**src/rtl/adpll_pkg.sv**
```systemverilog
// Shared types and defaults for the ADPLL acquisition/lock sequencer.
package adpll_pkg;

    localparam int DEF_CODE_W    = 7;
    localparam int DEF_INIT_CODE = 64;

    typedef enum logic [1:0] {
        IDLE   = 2'd0,
        SEARCH = 2'd1,
        TRACK  = 2'd2,
        LOCKED = 2'd3
    } state_e;

    typedef enum logic [1:0] {
        NONE = 2'd0,
        UP   = 2'd1,
        DN   = 2'd2
    } decision_e;

    // Both detector outputs high is treated as no information.
    function automatic decision_e decode(input logic up, input logic dn);
        decision_e d;
        case ({up, dn})
            2'b10:   d = UP;
            2'b01:   d = DN;
            default: d = NONE;
        endcase
        return d;
    endfunction

endpackage

```
**src/rtl/adpll_run_counter.sv**
```systemverilog
// Consecutive-event counter: hit fires on the THRESH-th qualifying event and the count restarts.
// clr together with inc restarts the run at one (used for direction reversals).
module adpll_run_counter #(
    parameter int THRESH = 4
) (
    input  logic phase_clk,
    input  logic reset,
    input  logic inc,
    input  logic clr,
    output logic hit
);

    localparam int W = $clog2(THRESH + 1);
    localparam logic [W-1:0] LAST = W'(THRESH - 1);

    logic [W-1:0] count_r;
    logic [W-1:0] base_s;
    logic [W-1:0] next_s;

    // Next count and threshold detect
    always_comb begin
        base_s = clr ? {W{1'b0}} : count_r;
        hit    = 1'b0;
        next_s = base_s;
        if (inc) begin
            if (base_s == LAST) begin
                hit    = 1'b1;
                next_s = {W{1'b0}};
            end else begin
                next_s = base_s + W'(1);
            end
        end else begin
            next_s = base_s;
        end
    end

    // Count register
    always_ff @(posedge phase_clk or posedge reset) begin
        if (reset) begin
            count_r <= {W{1'b0}};
        end else begin
            count_r <= next_s;
        end
    end

endmodule

```
**src/rtl/adpll_lock_sequencer.sv**
```systemverilog
// ADPLL acquisition/lock FSM: binary-search SEARCH, filtered TRACK, LOCKED.
// Optional loss-of-lock re-acquisition is built when LOCK_LOSS_DETECT_EN is defined.
module adpll_lock_sequencer
    import adpll_pkg::*;
#(
    parameter int CODE_W       = DEF_CODE_W,
    parameter int INIT_CODE    = DEF_INIT_CODE,
    parameter int TRACK_THRESH = 4,
`ifdef LOCK_LOSS_DETECT_EN
    parameter int LOSS_CNT     = 16,
`endif
    parameter int LOCK_CNT     = 8
) (
    input  logic              phase_clk,
    input  logic              reset,
    input  logic              start,
    input  logic              p_up,
    input  logic              p_down,
    output logic [CODE_W-1:0] dco_code,
    output logic              freq_lock,
    output logic              phase_lock,
    output logic [1:0]        state,
    output logic              loss_of_lock
);

    localparam logic [CODE_W-1:0] CODE_INIT = CODE_W'(INIT_CODE);
    localparam logic [CODE_W-1:0] CODE_MAX  = {CODE_W{1'b1}};
    localparam logic [CODE_W-1:0] CODE_ZERO = {CODE_W{1'b0}};
    localparam logic [CODE_W-2:0] STEP_INIT = {1'b1, {(CODE_W-2){1'b0}}};
    localparam logic [CODE_W-2:0] STEP_ONE  = {{(CODE_W-2){1'b0}}, 1'b1};

    state_e            state_r, state_s;
    logic [CODE_W-1:0] code_r, code_s;
    logic [CODE_W-2:0] step_r, step_s;
    logic              freq_r, freq_s;
    logic              phase_r, phase_s;

    decision_e         dec_s;
    logic              is_up_s, is_dn_s, is_none_s;
    logic [CODE_W:0]   sum_s;
    logic [CODE_W-1:0] add_code_s, sub_code_s, trk_code_s;
    logic              tracking_s;
    logic              up_inc_s, dn_inc_s, bal_inc_s;
    logic              up_hit_s, dn_hit_s, bal_hit_s;

    assign dec_s     = decode(p_up, p_down);
    assign is_up_s   = (dec_s == UP);
    assign is_dn_s   = (dec_s == DN);
    assign is_none_s = (dec_s == NONE);

    // Saturating binary-search step arithmetic
    assign sum_s      = {1'b0, code_r} + {2'b00, step_r};
    assign add_code_s = sum_s[CODE_W] ? CODE_MAX : sum_s[CODE_W-1:0];
    assign sub_code_s = (code_r < {1'b0, step_r}) ? CODE_ZERO : (code_r - {1'b0, step_r});

    assign tracking_s = (state_r == TRACK) || (state_r == LOCKED);
    assign up_inc_s   = tracking_s && is_up_s;
    assign dn_inc_s   = tracking_s && is_dn_s;
    assign bal_inc_s  = (state_r == TRACK) && is_none_s;

    adpll_run_counter #(.THRESH(TRACK_THRESH)) u_up_cnt (
        .phase_clk (phase_clk),
        .reset     (reset),
        .inc       (up_inc_s),
        .clr       (!up_inc_s),
        .hit       (up_hit_s)
    );

    adpll_run_counter #(.THRESH(TRACK_THRESH)) u_dn_cnt (
        .phase_clk (phase_clk),
        .reset     (reset),
        .inc       (dn_inc_s),
        .clr       (!dn_inc_s),
        .hit       (dn_hit_s)
    );

    adpll_run_counter #(.THRESH(LOCK_CNT)) u_bal_cnt (
        .phase_clk (phase_clk),
        .reset     (reset),
        .inc       (bal_inc_s),
        .clr       (!bal_inc_s),
        .hit       (bal_hit_s)
    );

    // Tracking filter outcome: +-1 on a full run, saturating at both ends
    always_comb begin
        trk_code_s = code_r;
        if (up_hit_s && (code_r != CODE_MAX)) begin
            trk_code_s = code_r + CODE_W'(1);
        end else if (dn_hit_s && (code_r != CODE_ZERO)) begin
            trk_code_s = code_r - CODE_W'(1);
        end else begin
            trk_code_s = code_r;
        end
    end

`ifdef LOCK_LOSS_DETECT_EN
    logic run_inc_s, run_clr_s, run_hit_s, last_up_r, locked_s, reversal_s;

    assign locked_s   = (state_r == LOCKED);
    assign reversal_s = (is_up_s && !last_up_r) || (is_dn_s && last_up_r);
    assign run_inc_s  = locked_s && !is_none_s;
    assign run_clr_s  = !locked_s || is_none_s || reversal_s;

    adpll_run_counter #(.THRESH(LOSS_CNT)) u_run_cnt (
        .phase_clk (phase_clk),
        .reset     (reset),
        .inc       (run_inc_s),
        .clr       (run_clr_s),
        .hit       (run_hit_s)
    );

    // Direction of the last decisive decision seen in LOCKED
    always_ff @(posedge phase_clk or posedge reset) begin
        if (reset) begin
            last_up_r <= 1'b0;
        end else if (run_inc_s) begin
            last_up_r <= is_up_s;
        end else begin
            last_up_r <= last_up_r;
        end
    end
`endif

    logic loss_s;

    // Next-state, code and step decision
    always_comb begin
        state_s = state_r;
        code_s  = code_r;
        step_s  = step_r;
        loss_s  = 1'b0;
        case (state_r)
            IDLE: begin
                if (start) begin
                    state_s = SEARCH;
                    step_s  = STEP_INIT;
                end else begin
                    state_s = IDLE;
                end
            end
            SEARCH: begin
                if (!is_none_s) begin
                    code_s = is_up_s ? add_code_s : sub_code_s;
                    step_s = step_r >> 1;
                    if (step_r == STEP_ONE) begin
                        state_s = TRACK;
                    end else begin
                        state_s = SEARCH;
                    end
                end else begin
                    state_s = SEARCH;
                end
            end
            TRACK: begin
                code_s = trk_code_s;
                if (bal_hit_s) begin
                    state_s = LOCKED;
                end else begin
                    state_s = TRACK;
                end
            end
            LOCKED: begin
`ifdef LOCK_LOSS_DETECT_EN
                if (run_hit_s) begin
                    state_s = SEARCH;
                    step_s  = STEP_INIT;
                    loss_s  = 1'b1;
                end else begin
                    code_s = trk_code_s;
                end
`else
                code_s = trk_code_s;
`endif
            end
            default: begin
                state_s = IDLE;
            end
        endcase
        freq_s  = (state_s == TRACK) || (state_s == LOCKED);
        phase_s = (state_s == LOCKED);
    end

    // Sequencer registers
    always_ff @(posedge phase_clk or posedge reset) begin
        if (reset) begin
            state_r <= IDLE;
            code_r  <= CODE_INIT;
            step_r  <= STEP_INIT;
            freq_r  <= 1'b0;
            phase_r <= 1'b0;
        end else begin
            state_r <= state_s;
            code_r  <= code_s;
            step_r  <= step_s;
            freq_r  <= freq_s;
            phase_r <= phase_s;
        end
    end

`ifdef LOCK_LOSS_DETECT_EN
    logic loss_r;

    // Loss-of-lock pulse register
    always_ff @(posedge phase_clk or posedge reset) begin
        if (reset) begin
            loss_r <= 1'b0;
        end else begin
            loss_r <= loss_s;
        end
    end

    assign loss_of_lock = loss_r;
`else
    logic unused_loss_s;
    assign unused_loss_s = loss_s;
    assign loss_of_lock  = 1'b0;
`endif

    assign dco_code   = code_r;
    assign freq_lock  = freq_r;
    assign phase_lock = phase_r;
    assign state      = state_r;

endmodule

```
**config.mk**
```make
export PLATFORM = asap7
export DESIGN_NAME = adpll_lock_sequencer
export DESIGN_NICKNAME = d
export VERILOG_FILES = /design/src/rtl/adpll_pkg.sv /design/src/rtl/adpll_run_counter.sv /design/src/rtl/adpll_lock_sequencer.sv
export SDC_FILE = /design/constraint.sdc
export NUM_CORES = 1
export LEC_CHECK = 0
export BUFFER_PORTS_ARGS = -buffer_cell BUFx2_ASAP7_75t_R
export CAP_MARGIN = 20
export CORE_MARGIN = 3
export CORE_UTILIZATION = 50
export CORNER = WC
export DETAILED_ROUTE_END_ITERATION = 16
export GPL_TIMING_DRIVEN = 0
export PLACE_DENSITY_LB_ADDON = 0.25
export SLEW_MARGIN = 40
export SYNTH_ARGS = -nofsm -noshare
export SYNTH_HDL_FRONTEND = slang
export SYNTH_SLANG_ARGS = --single-unit
```
**constraint.sdc**
```tcl
# times in ps, capacitances in fF
create_clock -name phase_clk -period 1790 [get_ports phase_clk]
set_input_delay 447.5 -clock phase_clk [delete_from_list [all_inputs] [get_ports phase_clk]]
set_output_delay 447.5 -clock phase_clk [all_outputs]
set_load 1 [all_outputs]
```
# Word level (Yosys, flattened, before mapping)

Index checks and enable logic that the tools add are counted.

Flip-flop bits (word level): 27
Input port bits: 5
Output and inout bits: 12
Word-level logic and storage cells: 79

Add/subtract/negate cells: 7
Order comparisons: 1
Equal/unequal tests: 17
Multiplexer cells: 31
Reductions and logical operators: 15

Operators by type and width:

| kind                                                               | count |
|---|---|
| 7-bit two-way mux                                                  | 6 |
| 3-bit two-way mux                                                  | 6 |
| 7-bit one-hot mux with 2 select lines                              | 1 |
| 2-bit == test, second input constant                               | 6 |
| 4-bit two-way mux                                                  | 3 |
| 6-bit two-way mux                                                  | 2 |
| 6-bit one-hot mux with 2 select lines                              | 1 |
| 7-bit by 6-bit adder with 8-bit output                             | 1 |
| 1-bit two-way mux                                                  | 8 |
| 7-bit by 1-bit adder with 7-bit output, second input constant      | 1 |
| 7-bit by 6-bit < comparator with 1-bit output                      | 1 |
| 7-bit inequality test, second input constant                       | 1 |
| 7-bit nonzero test                                                 | 1 |
| 7-bit by 1-bit subtractor with 7-bit output, second input constant | 1 |
| 7-bit by 6-bit subtractor with 7-bit output                        | 1 |
| 3-bit by 1-bit adder with 3-bit output, second input constant      | 2 |
| 2-bit by 1-bit == test with 1-bit output, second input constant    | 3 |
| 3-bit by 2-bit == test with 1-bit output, second input constant    | 2 |
| 6-bit by 1-bit == test with 1-bit output, second input constant    | 1 |
| 2-bit one-hot mux with 3 select lines                              | 1 |
| 3-bit AND reduction                                                | 2 |
| 1-bit logical AND                                                  | 5 |
| 4-bit by 1-bit adder with 4-bit output, second input constant      | 1 |
| 4-bit by 3-bit == test with 1-bit output, second input constant    | 1 |
| other kinds (8)                                                    | 13 |

# Longest topological paths before layout

Gate-level depths: netlist of the first run.

Word-level depth: 12
Depth in mapped cells: 13
Mapped depth without buffers: 12

# By module

From an unflattened synthesis of the first run, not the netlist that was laid out.

Cells, all modules: 263
Area total of the unflattened synthesis: 32.922 µm²

By module, submodules not included:

| module                           | instances | cells each | area each (µm²) |
|---|---|---|---|
| adpll_lock_sequencer             | 1         | 211        | 25.515 |
| adpll_run_counter (u_dn_cnt ...) | 2         | 15         | 2.158 |
| adpll_run_counter (u_bal_cnt)    | 1         | 22         | 3.091 |

# Worst setup path before layout of the first run

No wires, ideal clock.

Path kind: in2reg
From: input port p_down
To: register code_r[4] (netlist: dco_code[4])
Setup time: 35.6 ps
Arrival: 796.8 ps
Data required time: 1754.4 ps
Setup slack: 957.6 ps
Stages on the path: 8
Cells stage by stage: INVx1 AND5x2 NAND2x2 FAx1 AND3x1 AO32x1 XNOR2x1 AO221x2

Longest elaborated chain between the ends: 11
Elaborated cells between the ends (all ways): 25
Classes of those cells: eq/ne: 8; mux: 11; reduce/logical: 6

Ends and longest elaborated chain:

| item                                                                                            | line                                                   | RTL |
|---|---|---|
| from (decl)                                                                                     | adpll_lock_sequencer.sv:18                             | `input logic p_down,` |
| 2-bit by 1-bit == test with 1-bit output or 2-bit == test (tied branches)                       | adpll_pkg.sv:23                                        | `case ({up, dn})` |
| 2-bit one-hot mux with 2 select lines (*)                                                       | adpll_pkg.sv:23                                        |  |
| 2-bit by 1-bit == test with 1-bit output or 2-bit == test (tied branches)                       | adpll_lock_sequencer.sv:47, adpll_lock_sequencer.sv:48 |  |
| 1-bit logical AND (on tied branches)                                                            | adpll_lock_sequencer.sv:57, adpll_lock_sequencer.sv:58 |  |
| 3-bit two-way mux                                                                               | adpll_run_counter.sv:22                                | `base_s = clr ? {W{1'b0}} : count_r;` |
| 3-bit by 2-bit == test with 1-bit output                                                        | adpll_run_counter.sv:26                                | `if (base_s == LAST) begin` |
| 1-bit two-way mux                                                                               | adpll_run_counter.sv:26                                |  |
| 1-bit two-way mux                                                                               | adpll_run_counter.sv:25                                | `if (inc) begin` |
| 1-bit logical AND (on tied branches)                                                            | adpll_lock_sequencer.sv:88, adpll_lock_sequencer.sv:90 |  |
| 3-bit by 1-bit inequality test with 1-bit output (no line) or 7-bit two-way mux (tied branches) | n/a                                                    |  |
| 3-bit AND reduction (no line) or 7-bit one-hot mux with 2 select lines (tied branches)          | n/a                                                    |  |
| to (signal assigned)                                                                            | adpll_lock_sequencer.sv:194                            | `code_r <= code_s;` |
| to (decl)                                                                                       | adpll_lock_sequencer.sv:33                             | `logic [CODE_W-1:0] code_r, code_s;` |

Mark *: on every way between the ends. The rest lies on a longest branch, timed or not. The select of a mux whose other input is x is not followed.
A chain may end at the register's enable or synchronous reset.

# Worst setup path in the final report of the first run

Ends and elaborated chain as after synthesis.

==> results.py, run 1 <==
metrics = {
    "pwr": {
        "irDropWorstVdd_v": 0.0002873,
        "leakagePower_nw": 376.6,
        "cellPowerDensity_nw_per_um2": 941.5,
        "p_total_mw": 0.03138,
    },
    "grt": {
        "grt_pass1_vias": 1837,
        "grt_usage_pct": 3.763,
        "grt_max_degree": 16,
        "grt_pass1_wl_um": 904,
        "gr-total-overflow": 0,
    },
    "worst_setup_path": {
        "cp-start-kind": "input port",
        "timing.rr.end": "dco_code[0]$_DFFE_PP0P_",
        "worst_path_dominant_cell_family": "simple AND/OR/NAND/NOR gates",
        "rrSetupSlack_ps": 1116,
        "crit_type": "input port to register",
        "worstPathArrival_ps": 868,
        "crit_chain": "BUFx2 > INVx1 > AND5x2 > NAND2x2 > FAx1 > AND3x1 > AO32x1 > XNOR2x1 > AO221x2",
        "crit_required_ps": 1843,
        "worstSetupEndpointType": "register",
        "timing.critical_path.buf_inv": 2,
        "r2r_cells": 13,
        "worstPathMaxFanout": 7,
        "rr_startpoint": "dco_code[0]$_DFFE_PP0P_",
        "crit_slowest_cell": "AND5x2",
        "max_stage_delay_ps": 79,
    },
    "logic_synthesis": {
        "async_reset_ff_share_pct": 100.0,
        "syn_area_sq_um": 28.97,
        "synth_cells": 213,
        "synthFlopType": "DFFASRHQNx1",
        "synth_warnings": 1,
        "yosysSeqAreaShare_pct": 34.02,
        "ys_types": 39,
        "ys_ff_latch": 26,
        "avgSynthCellArea_sq_um": 0.1360,
    },
    "clock_network": {
        "htree_levels": 1,
        "cts_setup_buffers": 0,
        "cts_resized": 0,
        "ctsHoldBuffers": 0,
        "tritoncts": "done",
        "cts_buffer_depth": 2,
        "root_buffer": "BUFx2",
        "cts_buffers": 3,
        "clock_sinks": 26,
        "clk-insertion-delay-late_ps": 78,
        "clk_pin_slew_ps": 70,
    },
    "placement": {
        "numPortBuffers": 15,
        "place_congestion": 0.5578,
        "place_ws_ps": 888.8,
        "dp_hpwl_um": 464.7,
    },
    "detailed_routing": {
        "dr.pass1.iters": 4,
        "via_per_inst": 6.534,
        "drcViolationCount": 0,
        "wl_um": 571,
        "ant_nets": 0,
        "drt_iter0_markers": 58,
        "dr_total_vias": 2045,
        "wire_per_inst_um": 1.824,
    },
    "timing": {
        "worst_pin_slew_ps": 114.9,
        "setup_slack_ps": 975.4,
        "fin_worst_skew_ps": 9.977,
        "finalCritPeriodShare_pct": 45.51,
        "min_period_ps": 814.6,
        "max-slew-margin-rel_pct": 64.09,
        "hold_viol": 0,
        "whs_ps": 94.55,
        "rsz0062_at_grt": "false",
        "slew_violations": 0,
        "setup_tns_ps": 0,
        "max_freq_ghz": 1.228,
        "finalSetupViolCount": 0,
    },
    "die": {
        "num_rows": 27,
        "die-area_sq_um": 185.3,
        "coreArea_sq_um": 55.11,
        "fp.dieW_um": 13.61,
        "io_pins": 17,
        "initial_core_util_pct": 52.57,
        "die_y_um": 13.61,
    },
    "finish": {
        "final-seq-area_sq_um": 9.856,
        "drive_above_1_share_pct": 33.20,
        "fin_util_pct": 60.48,
        "syn2layout_area_growth_pct": 15.05,
        "multi_input_area_sq_um": 16.36,
        "final_net_count": 273,
        "final_cell_mix": "BUFx2 (29), INVx1 (29), DFFASRHQNx1 (26), TIEHIx1 (26), AND2x2 (12)",
        "fill_cells": 324,
        "antennaDiodeCount": 0,
    },
    "min_path": {
        "hp-start": "u_bal_cnt.count_r[3]$_DFF_PP0_",
        "min_path_cells": 2,
        "hold_end": "u_bal_cnt.count_r[3]$_DFF_PP0_",
        "hp-class": "register to register",
    },
    "outcome": {
        "outcome": "completed",
    },
    "flow_run": {
        "drv_cap": 0,
    },
}
worst max-delay path by stage:
stage                 from                       to  slack (ps)  cells after the start
finish              p_down  dco_code[4]$_DFFE_PP0P_         975                      9
floorplan           p_down  dco_code[4]$_DFFE_PP0P_         958                      8
CTS                 p_down  dco_code[4]$_DFFE_PP0P_         979                      9
global route        p_down  dco_code[4]$_DFFE_PP0P_         968                      9
global placement    p_down  dco_code[4]$_DFFE_PP0P_         890                      9
detailed placement  p_down  dco_code[4]$_DFFE_PP0P_         889                      9
metrics by stage:
step	std cells	cell area, sq um
after floorplan	238	30.06
after global placement	307	32.73
after detailed placement	309	33.04
after CTS	313	33.33
after global routing	313	33.33
final	313	33.33
state kept, by name (all words and copies together), names as in the netlist:
name               count
state                  1
phase_lock             1
u_dn_cnt.count_r       3
u_bal_cnt.count_r      4
dco_code               7
step_r                 6
freq_lock              1
u_up_cnt.count_r       3
layout make-up:
| type | instances | area share (%) |
|---|---|---|
| Tap cell | 54 | 4.724 |
| Clock buffer | 3 | 0.6562 |
| Clock inverter | 1 | 0.2187 |
| Tie cell | 27 | 3.543 |
| Buffer | 15 | 3.893 |
| Multi-Input combinational cell | 139 | 49.08 |
| Inverter | 31 | 4.156 |
| Timing Repair Buffer | 17 | 4.156 |
| Sequential cell | 26 | 29.57 |
power breakdown:
group          internal (mW)  switching (mW)  total, mW
combinational        0.00615         0.00631     0.0128
sequential            0.0117         0.00100     0.0128
clock                0.00158         0.00422    0.00580
layer usage:
| layer | GRT usage [%] | wire length, um | part of all wire, % |
|---|---|---|---|
| M6 | 0 | 0 | 0 |
| M7 | 0 | 0 | 0 |
| M4 | 1.602 | 71 | 12 |
| M5 | 0.6821 | 10 | 1.8 |
| M3 | 7.576 | 279 | 49 |
| M2 | 8.314 | 209 | 37 |
kinds of logic (layout without fill, tap and decap cells):
| kind of cell | Yosys count | count (layout) | synth area share, % |
|---|---|---|---|
| other cells | 2 | 27 | 0.3020 |
| compound gates | 51 | 51 | 20.53 |
| buf+inv | 46 | 67 | 9.210 |
| simple gates | 61 | 61 | 20.33 |
| fa+ha+maj | 14 | 14 | 8.354 |
| flops | 26 | 26 | 34.02 |
| xor+xnor | 13 | 13 | 7.247 |
worst register-to-register path: stages (launching register included):
cell and delay [ps]:
DFFASRHQNx1 101, BUFx2 55, OR2x2 47, MAJx2 44, MAJx2 47, MAJx2 45
MAJx2 45, FAx1 49, INVx1 25, OR3x1 53, OA21x2 49, AO21x1 34
AO21x1 36, AOI22x1 22
synthesized netlist by cell type, drive strengths merged, types with 6 or more instances:
cell	n	area (sq um)
DFFASRHQN	26	9.856
NAND2	8	0.7582
OA21	7	0.7144
AO21	11	0.9623
AO32	6	0.6998
BUF	15	1.298
INV	31	1.371
MAJ	6	0.7873
OAI21	11	1.283
OR3	11	0.9623
AND2	13	1.196
AND3	11	0.9623
FA	8	1.633
XNOR2	8	1.298
No activity file was read; power rests on OpenSTA's default activity.
==> run 2, diff against run 1 <==
Settings changed: ABC_AREA from default to 1.
Clock period 1790 ps to 800 ps, I/O delays scaled along.
==> run 2 against run 1 <==
Effect of this change: register-to-register slack got worse by 1000 ps; critical path type is now register to register; wire length rose by 1.8%; sequential power increased by 140%; total power grew to 2.9 times the previous value; final cell count rose by 11%; synthesized cell count up 15%; via count up 2.7%; hold slack better by 2.5 ps; non-clock buffer count is 6 lower; die area rose by 5.2%; combinational power rose to 3.6 times the previous value; critical path depth increased by 5.
==> results.py, run 2 <==
metrics = {
    "timing": {
        "whs_ps": 97.07,
        "fin_worst_skew_ps": 9.135,
        "finalSetupViolCount": 0,
        "slew_violations": 0,
        "worst_pin_slew_ps": 126.3,
        "min_period_ps": 727.5,
        "setup_slack_ps": 72.50,
        "hold_viol": 0,
        "max-slew-margin-rel_pct": 60.55,
        "setup_tns_ps": 0,
        "max_freq_ghz": 1.375,
        "finalCritPeriodShare_pct": 90.94,
        "rsz0062_at_grt": "false",
    },
    "worst_setup_path": {
        "crit_slowest_cell": "DFFASRHQNx1",
        "worstPathMaxFanout": 6,
        "crit_chain": "BUFx6f > INVx1 > NOR2x1 > FAx1 > MAJx2 > MAJx2 > FAx1 > FAx1 > NOR2x1 > NOR2x1 > NAND2x1 > OA211x2 > AO21x1 > OAI22x1",
        "timing.critical_path.buf_inv": 2,
        "worstSetupEndpointType": "register",
        "worst_path_dominant_cell_family": "adder cells",
        "worstPathArrival_ps": 780,
        "crit_required_ps": 853,
        "crit_type": "register to register",
        "max_stage_delay_ps": 106,
        "cp-start-kind": "register",
    },
    "die": {
        "die-area_sq_um": 194.9,
        "initial_core_util_pct": 52.82,
        "die_y_um": 13.96,
        "coreArea_sq_um": 60.01,
        "io_pins": 17,
        "fp.dieW_um": 13.96,
        "num_rows": 28,
    },
    "placement": {
        "numPortBuffers": 15,
        "place_congestion": 0.5554,
        "place_inst": 342,
        "dp_hpwl_um": 503.2,
        "place_ws_ps": 54.38,
    },
    "logic_synthesis": {
        "synth_common_cells": "INVx1 (33), DFFASRHQNx1 (26), NOR2x1 (26)",
        "syn_area_sq_um": 31.70,
        "async_reset_ff_share_pct": 100.0,
        "yosysTopAreaCell": "DFFASRHQNx1",
        "synth_cells": 244,
        "avgSynthCellArea_sq_um": 0.1299,
        "ys_ff_latch": 26,
        "synth.most_common_cell": "INVx1",
        "synth_warnings": 1,
        "ys_types": 36,
        "synthFlopType": "DFFASRHQNx1",
        "synthTopCellsByArea": "DFFASRHQNx1 (31%), NOR2x1 (7.2%), AO21x1 (6.1%)",
        "yosysSeqAreaShare_pct": 31.09,
        "synth_top_area_share_pct": 31.09,
    },
    "detailed_routing": {
        "wire_per_inst_um": 1.679,
        "wirelength_m2_um": 201,
        "wl_um": 581,
        "drcViolationCount": 0,
        "wl_m3_um": 319,
        "drt_iter0_markers": 52,
        "ant_nets": 0,
        "via_per_inst": 6.069,
        "top_layer": "M5",
        "dr.pass1.iters": 2,
        "dr_total_vias": 2100,
        "dr_wl_m4_um": 37,
    },
    "finish": {
        "antennaDiodeCount": 0,
        "syn2layout_area_growth_pct": 13.94,
        "final_cells": 346,
        "final_net_count": 304,
        "largest_reg_flops": 7,
        "layout_commonest_cell": "INVx1",
        "drive_above_1_share_pct": 26.90,
        "final_cell_mix": "INVx1 (32), NOR2x1 (26), DFFASRHQNx1 (26), TIEHIx1 (26)",
    },
    "clock_network": {
        "root_buffer": "BUFx2",
        "cts_setup_buffers": 0,
        "cts_buffer_depth": 2,
        "ctsHoldBuffers": 0,
        "htree_levels": 1,
        "tritoncts": "done",
        "clock_sinks": 26,
        "clk-insertion-delay-late_ps": 77,
        "clk_pin_slew_ps": 72,
        "cts_resized": 0,
        "cts_buffers": 3,
    },
    "outcome": {
        "outcome": "completed",
    },
    "grt": {
        "gr-total-overflow": 0,
        "grt_usage_pct": 3.757,
        "grt_pass1_wl_um": 959,
        "grt_pass1_vias": 2011,
        "grt_max_degree": 16,
    },
    "pwr": {
        "combPwrFrac_pct": 51.3,
        "cellPowerDensity_nw_per_um2": 2510,
        "p_sw_mw": 0.03834,
        "leakagePower_nw": 392.6,
        "seq_power_share_pct": 34.5,
        "switching_share_pct": 42.29,
        "p_total_mw": 0.09064,
        "irDropWorstVdd_v": 0.0007373,
        "p_clk_share_pct": 14.2,
        "power.internal_mw": 0.05191,
    },
    "flow_run": {
        "drv_cap": 0,
    },
    "min_path": {
        "hp-class": "register to register",
    },
}
-- run 2: cell types whose count changed in the layout (fill, tap and decap cells not counted), sizes merged, moves of 3 or more --
cell | before | now
INV | 32 | 39
NOR2 | 5 | 28
BUF | 35 | 29
AND4 | 4 | 0
AOI21 | 2 | 10
XNOR2 | 8 | 2
OAI22 | 0 | 3
AO32 | 6 | 0
NAND3 | 0 | 5
NAND2 | 8 | 19
AO21 | 11 | 22
OR3 | 11 | 2
-- run 2: path summary, 6_finish.rpt --
| path | slack [ps] | endpoint | start | cells past startpoint |
|---|---|---|---|---|
| min reg2reg | 97 | u_bal_cnt.count_r[3]$_DFF_PP0_ | u_bal_cnt.count_r[3]$_DFF_PP0_ | 2 |
| max in group asynchronous | 545 | step_r[5]$_DFFE_PP1P_ | reset | 4 |
| max reg2reg | 72 | dco_code[2]$_DFFE_PP0P_ | dco_code[0]$_DFFE_PP0P_ | 14 |
| min in group asynchronous | 120 | dco_code[4]$_DFFE_PP0P_ | reset | 2 |
| max | 72 | dco_code[2]$_DFFE_PP0P_ | dco_code[0]$_DFFE_PP0P_ | 14 |
| min | 97 | u_bal_cnt.count_r[3]$_DFF_PP0_ | u_bal_cnt.count_r[3]$_DFF_PP0_ | 2 |
-- run 2: per-stage QoR --
step / util, % / cell area [sq um]
3_3_place_gp: 59.18 / 35.52
3_5_place_dp: 59.69 / 35.82
4_1_cts: 60.18 / 36.11
2_1_floorplan: - / 32.79
5_1_grt: 60.18 / 36.11
6_report: 60.18 / 36.11
-- run 2: layout make-up --
| type | instances | area, sq um |
|---|---|---|
| sequential | 26 | 9.856 |
| tap | 56 | 1.633 |
| buffer | 9 | 0.9623 |
| timing repair buffer | 17 | 1.385 |
| clock buffer | 3 | 0.2187 |
| tie | 27 | 1.181 |
| clock inverter | 1 | 0.07290 |
| fill | 325 | 23.90 |
| multi-input combinational | 169 | 19.00 |
| inverter | 38 | 1.808 |
-- run 2: cells by family (layout without fill, tap and decap cells) --
kind of cell               Yosys count  count (layout)  share of synthesized area [%]
other                                2              27                         0.2760
and+or+nand+nor                     84              84                          26.68
adders and majority gates           12              12                          6.808
xor gates and xnor gates             9               9                          4.600
DFF                                 26              26                          31.09
AOI/OAI and AO/OA                   64              64                          21.85
buffers and inverters               47              68                          8.694
-- run 2: power by group through the flow --
stage          registers, mW  clock network (mW)  logic [mW]
6_report              0.0313              0.0129      0.0465
3_5_place_dp          0.0321                   0      0.0469
5_1_grt               0.0316              0.0143      0.0493
2_1_floorplan         0.0316                   0      0.0392
4_1_cts               0.0313              0.0134      0.0470
3_3_place_gp          0.0319                   0      0.0462
-- run 2: worst reg2reg max path, delay by kind of cell, from the launching register on --
kind            cells  stage delay (ps)
flops               1              106
fa+ha+maj           5              243
simple gates        4              158
buf+inv             2               86
compound gates      3              112
-- run 2: routing by layer --
layer  up-vias  track usage (%)
M1         837                -
M2        1154            7.585
M3          89            8.418
M4          20           0.7481
M5           0            1.191
M6           0                0
M7           -                0
==> run 3, diff against run 2 <==
Settings changed: BUFFER_PORTS_ARGS -buffer_cell BUFx2_ASAP7_75t_R to default, DONT_BUFFER_PORTS from default to 1.
==> run 3 against run 2 <==
Effect of this change: maximum frequency decreased by 1.4%; first-iteration DRC count increased by 9.6%; combinational power decreased by 6.0%; critical endpoint unchanged; global-route usage about the same; largest cell class unchanged; clock power about the same; hold slack got worse by 5.4 ps; final cell count decreased by 4.3%; clock-buffer cell count unchanged; critical path type unchanged; worst setup slack got worse by 10 ps; register-to-register slack got worse by 10 ps; total power decreased by 3.3%; die area unchanged.
==> results.py, run 3 (synthesized netlist as in run 2, its figures left out) <==
metrics = {
    "clock_network": {
        "ctsHoldBuffers": 0,
        "cts_resized": 0,
        "clk_pin_slew_ps": 71,
        "htree_levels": 1,
        "clock_sinks": 26,
        "cts_buffer_depth": 2,
        "clk-insertion-delay-late_ps": 77,
        "root_buffer": "BUFx2",
        "tritoncts": "done",
        "cts_setup_buffers": 0,
        "cts_buffers": 3,
    },
    "timing": {
        "finalSetupViolCount": 0,
        "fin_worst_skew_ps": 9.373,
        "whs_ps": 91.68,
        "worst_pin_slew_ps": 137.1,
        "rsz0062_at_grt": "false",
        "slew_violations": 0,
        "min_period_ps": 737.6,
        "max_freq_ghz": 1.356,
        "hold_viol": 0,
        "finalCritPeriodShare_pct": 92.20,
        "max-slew-margin-rel_pct": 57.17,
        "setup_tns_ps": 0,
    },
    "die": {
        "coreArea_sq_um": 60.01,
        "initial_core_util_pct": 52.82,
        "io_pins": 17,
        "num_rows": 28,
        "die-area_sq_um": 194.9,
        "die_y_um": 13.96,
        "fp.dieW_um": 13.96,
    },
    "worst_setup_path": {
        "r2r_cells": 14,
        "rrSetupSlack_ps": 62,
        "crit_end": "dco_code[2]$_DFFE_PP0P_",
        "startpoint": "dco_code[0]$_DFFE_PP0P_",
        "crit_required_ps": 852,
        "timing.rr.end": "dco_code[2]$_DFFE_PP0P_",
        "cp-start-kind": "register",
        "crit_type": "register to register",
        "worstPathArrival_ps": 789,
        "worstSetupEndpointType": "register",
        "rr_startpoint": "dco_code[0]$_DFFE_PP0P_",
        "worstPathMaxFanout": 6,
    },
    "placement": {
        "numPortBuffers": 0,
        "dp_hpwl_um": 499.4,
        "place_congestion": 0.5491,
    },
    "finish": {
        "largest_reg_flops": 7,
        "antennaDiodeCount": 0,
        "final_cell_mix": "INVx1 (32), NOR2x1 (26), DFFASRHQNx1 (26), TIEHIx1 (26), AO21x1 (22)",
        "syn2layout_area_growth_pct": 10.49,
        "drive_above_1_share_pct": 22.91,
        "layout_commonest_cell": "INVx1",
        "final_net_count": 289,
    },
    "outcome": {
        "outcome": "completed",
    },
    "detailed_routing": {
        "drcViolationCount": 0,
        "ant_nets": 0,
        "dr_total_vias": 2036,
        "dr.pass1.iters": 4,
        "wire_per_inst_um": 1.749,
        "wl_um": 579,
        "via_per_inst": 6.151,
        "drt_iter0_markers": 57,
    },
    "pwr": {
        "switching_share_pct": 42.86,
        "power.internal_mw": 0.04969,
        "cellPowerDensity_nw_per_um2": 2502,
        "seq_power_share_pct": 35.6,
        "irDropWorstVdd_v": 0.0007738,
        "leakagePower_nw": 373.9,
        "p_clk_share_pct": 14.5,
        "combPwrFrac_pct": 49.8,
        "p_sw_mw": 0.03756,
        "p_total_mw": 0.08762,
    },
    "grt": {
        "grt_max_degree": 16,
        "gr-total-overflow": 0,
        "grt_pass1_vias": 1976,
        "grt_usage_pct": 3.794,
        "grt_pass1_wl_um": 983,
    },
    "min_path": {
        "hp-class": "input port to asynchronous set/reset pin",
    },
    "flow_run": {
        "drv_cap": 0,
    },
}
## run 3: cell count changes in the layout (fill, tap and decap cells not counted), sizes merged
cell,delta
BUF,-15
## run 3: power by group through the flow
stage | clock network [mW] | logic (mW) | registers [mW]
finish | 0.0127 | 0.0437 | 0.0312
global route | 0.0139 | 0.0466 | 0.0316
CTS | 0.0131 | 0.0442 | 0.0313
detailed placement | 0 | 0.0441 | 0.0320
global placement | 0 | 0.0434 | 0.0319
floorplan | 0 | 0.0392 | 0.0316
## run 3: critical path: stages (launching register included)
cell and delay (ps):
DFFASRHQNx1 106, BUFx6f 40, INVx1 53, NOR2x1 48
FAx1 55, MAJx2 56, MAJx2 36, FAx1 33
FAx1 59, NOR2x1 45, NOR2x1 49, NAND2x1 19
OA211x2 57, AO21x1 35, OAI22x1 21
## run 3: final cells by class
cell class | instances | area (sq um)
Buffer | 9 | 0.9623
Clock buffer | 3 | 0.2187
Clock inverter | 1 | 0.07290
Fill cell | 322 | 24.99
Inverter | 38 | 1.808
Multi-Input combinational cell | 169 | 19.00
Sequential cell | 26 | 9.856
Tap cell | 56 | 1.633
Tie cell | 27 | 1.181
Timing Repair Buffer | 2 | 0.2916
## run 3: worst min path at each step
stage	start	end	slack (ps)	cells past startpoint
floorplan	u_bal_cnt.count_r[3]$_DFF_PP0_	u_bal_cnt.count_r[3]$_DFF_PP0_	95	2
global placement	u_bal_cnt.count_r[3]$_DFF_PP0_	u_bal_cnt.count_r[3]$_DFF_PP0_	98	2
detailed placement	u_bal_cnt.count_r[3]$_DFF_PP0_	u_bal_cnt.count_r[3]$_DFF_PP0_	99	2
CTS	reset	u_up_cnt.count_r[1]$_DFF_PP0_	91	1
global route	reset	u_up_cnt.count_r[0]$_DFF_PP0_	85	1
finish	reset	u_up_cnt.count_r[1]$_DFF_PP0_	92	1
## run 3: per-stage QoR
step / std cells / cell area, sq um / setup slack (ps) / utilization, %
2_1_floorplan: 269 / 32.79 / 117.7 / -
3_3_place_gp: 325 / 34.42 / 63.18 / 57.36
3_5_place_dp: 327 / 34.73 / 57.53 / 57.87
6_report: 331 / 35.02 / 62.42 / 58.36
5_1_grt: 331 / 35.02 / 26.61 / 58.36
4_1_cts: 331 / 35.02 / 53.32 / 58.36
## run 3: metal layers
| layer | GRT usage (%) | vias up | wire length [um] |
|---|---|---|---|
| M6 | 0 | 0 | 0 |
| M5 | 1.068 | 0 | 22 |
| M2 | 8.228 | 1136 | 207 |
| M3 | 8.035 | 78 | 316 |
| M1 | - | 805 | - |
| M4 | 0.8694 | 17 | 33 |
| M7 | 0 | - | 0 |
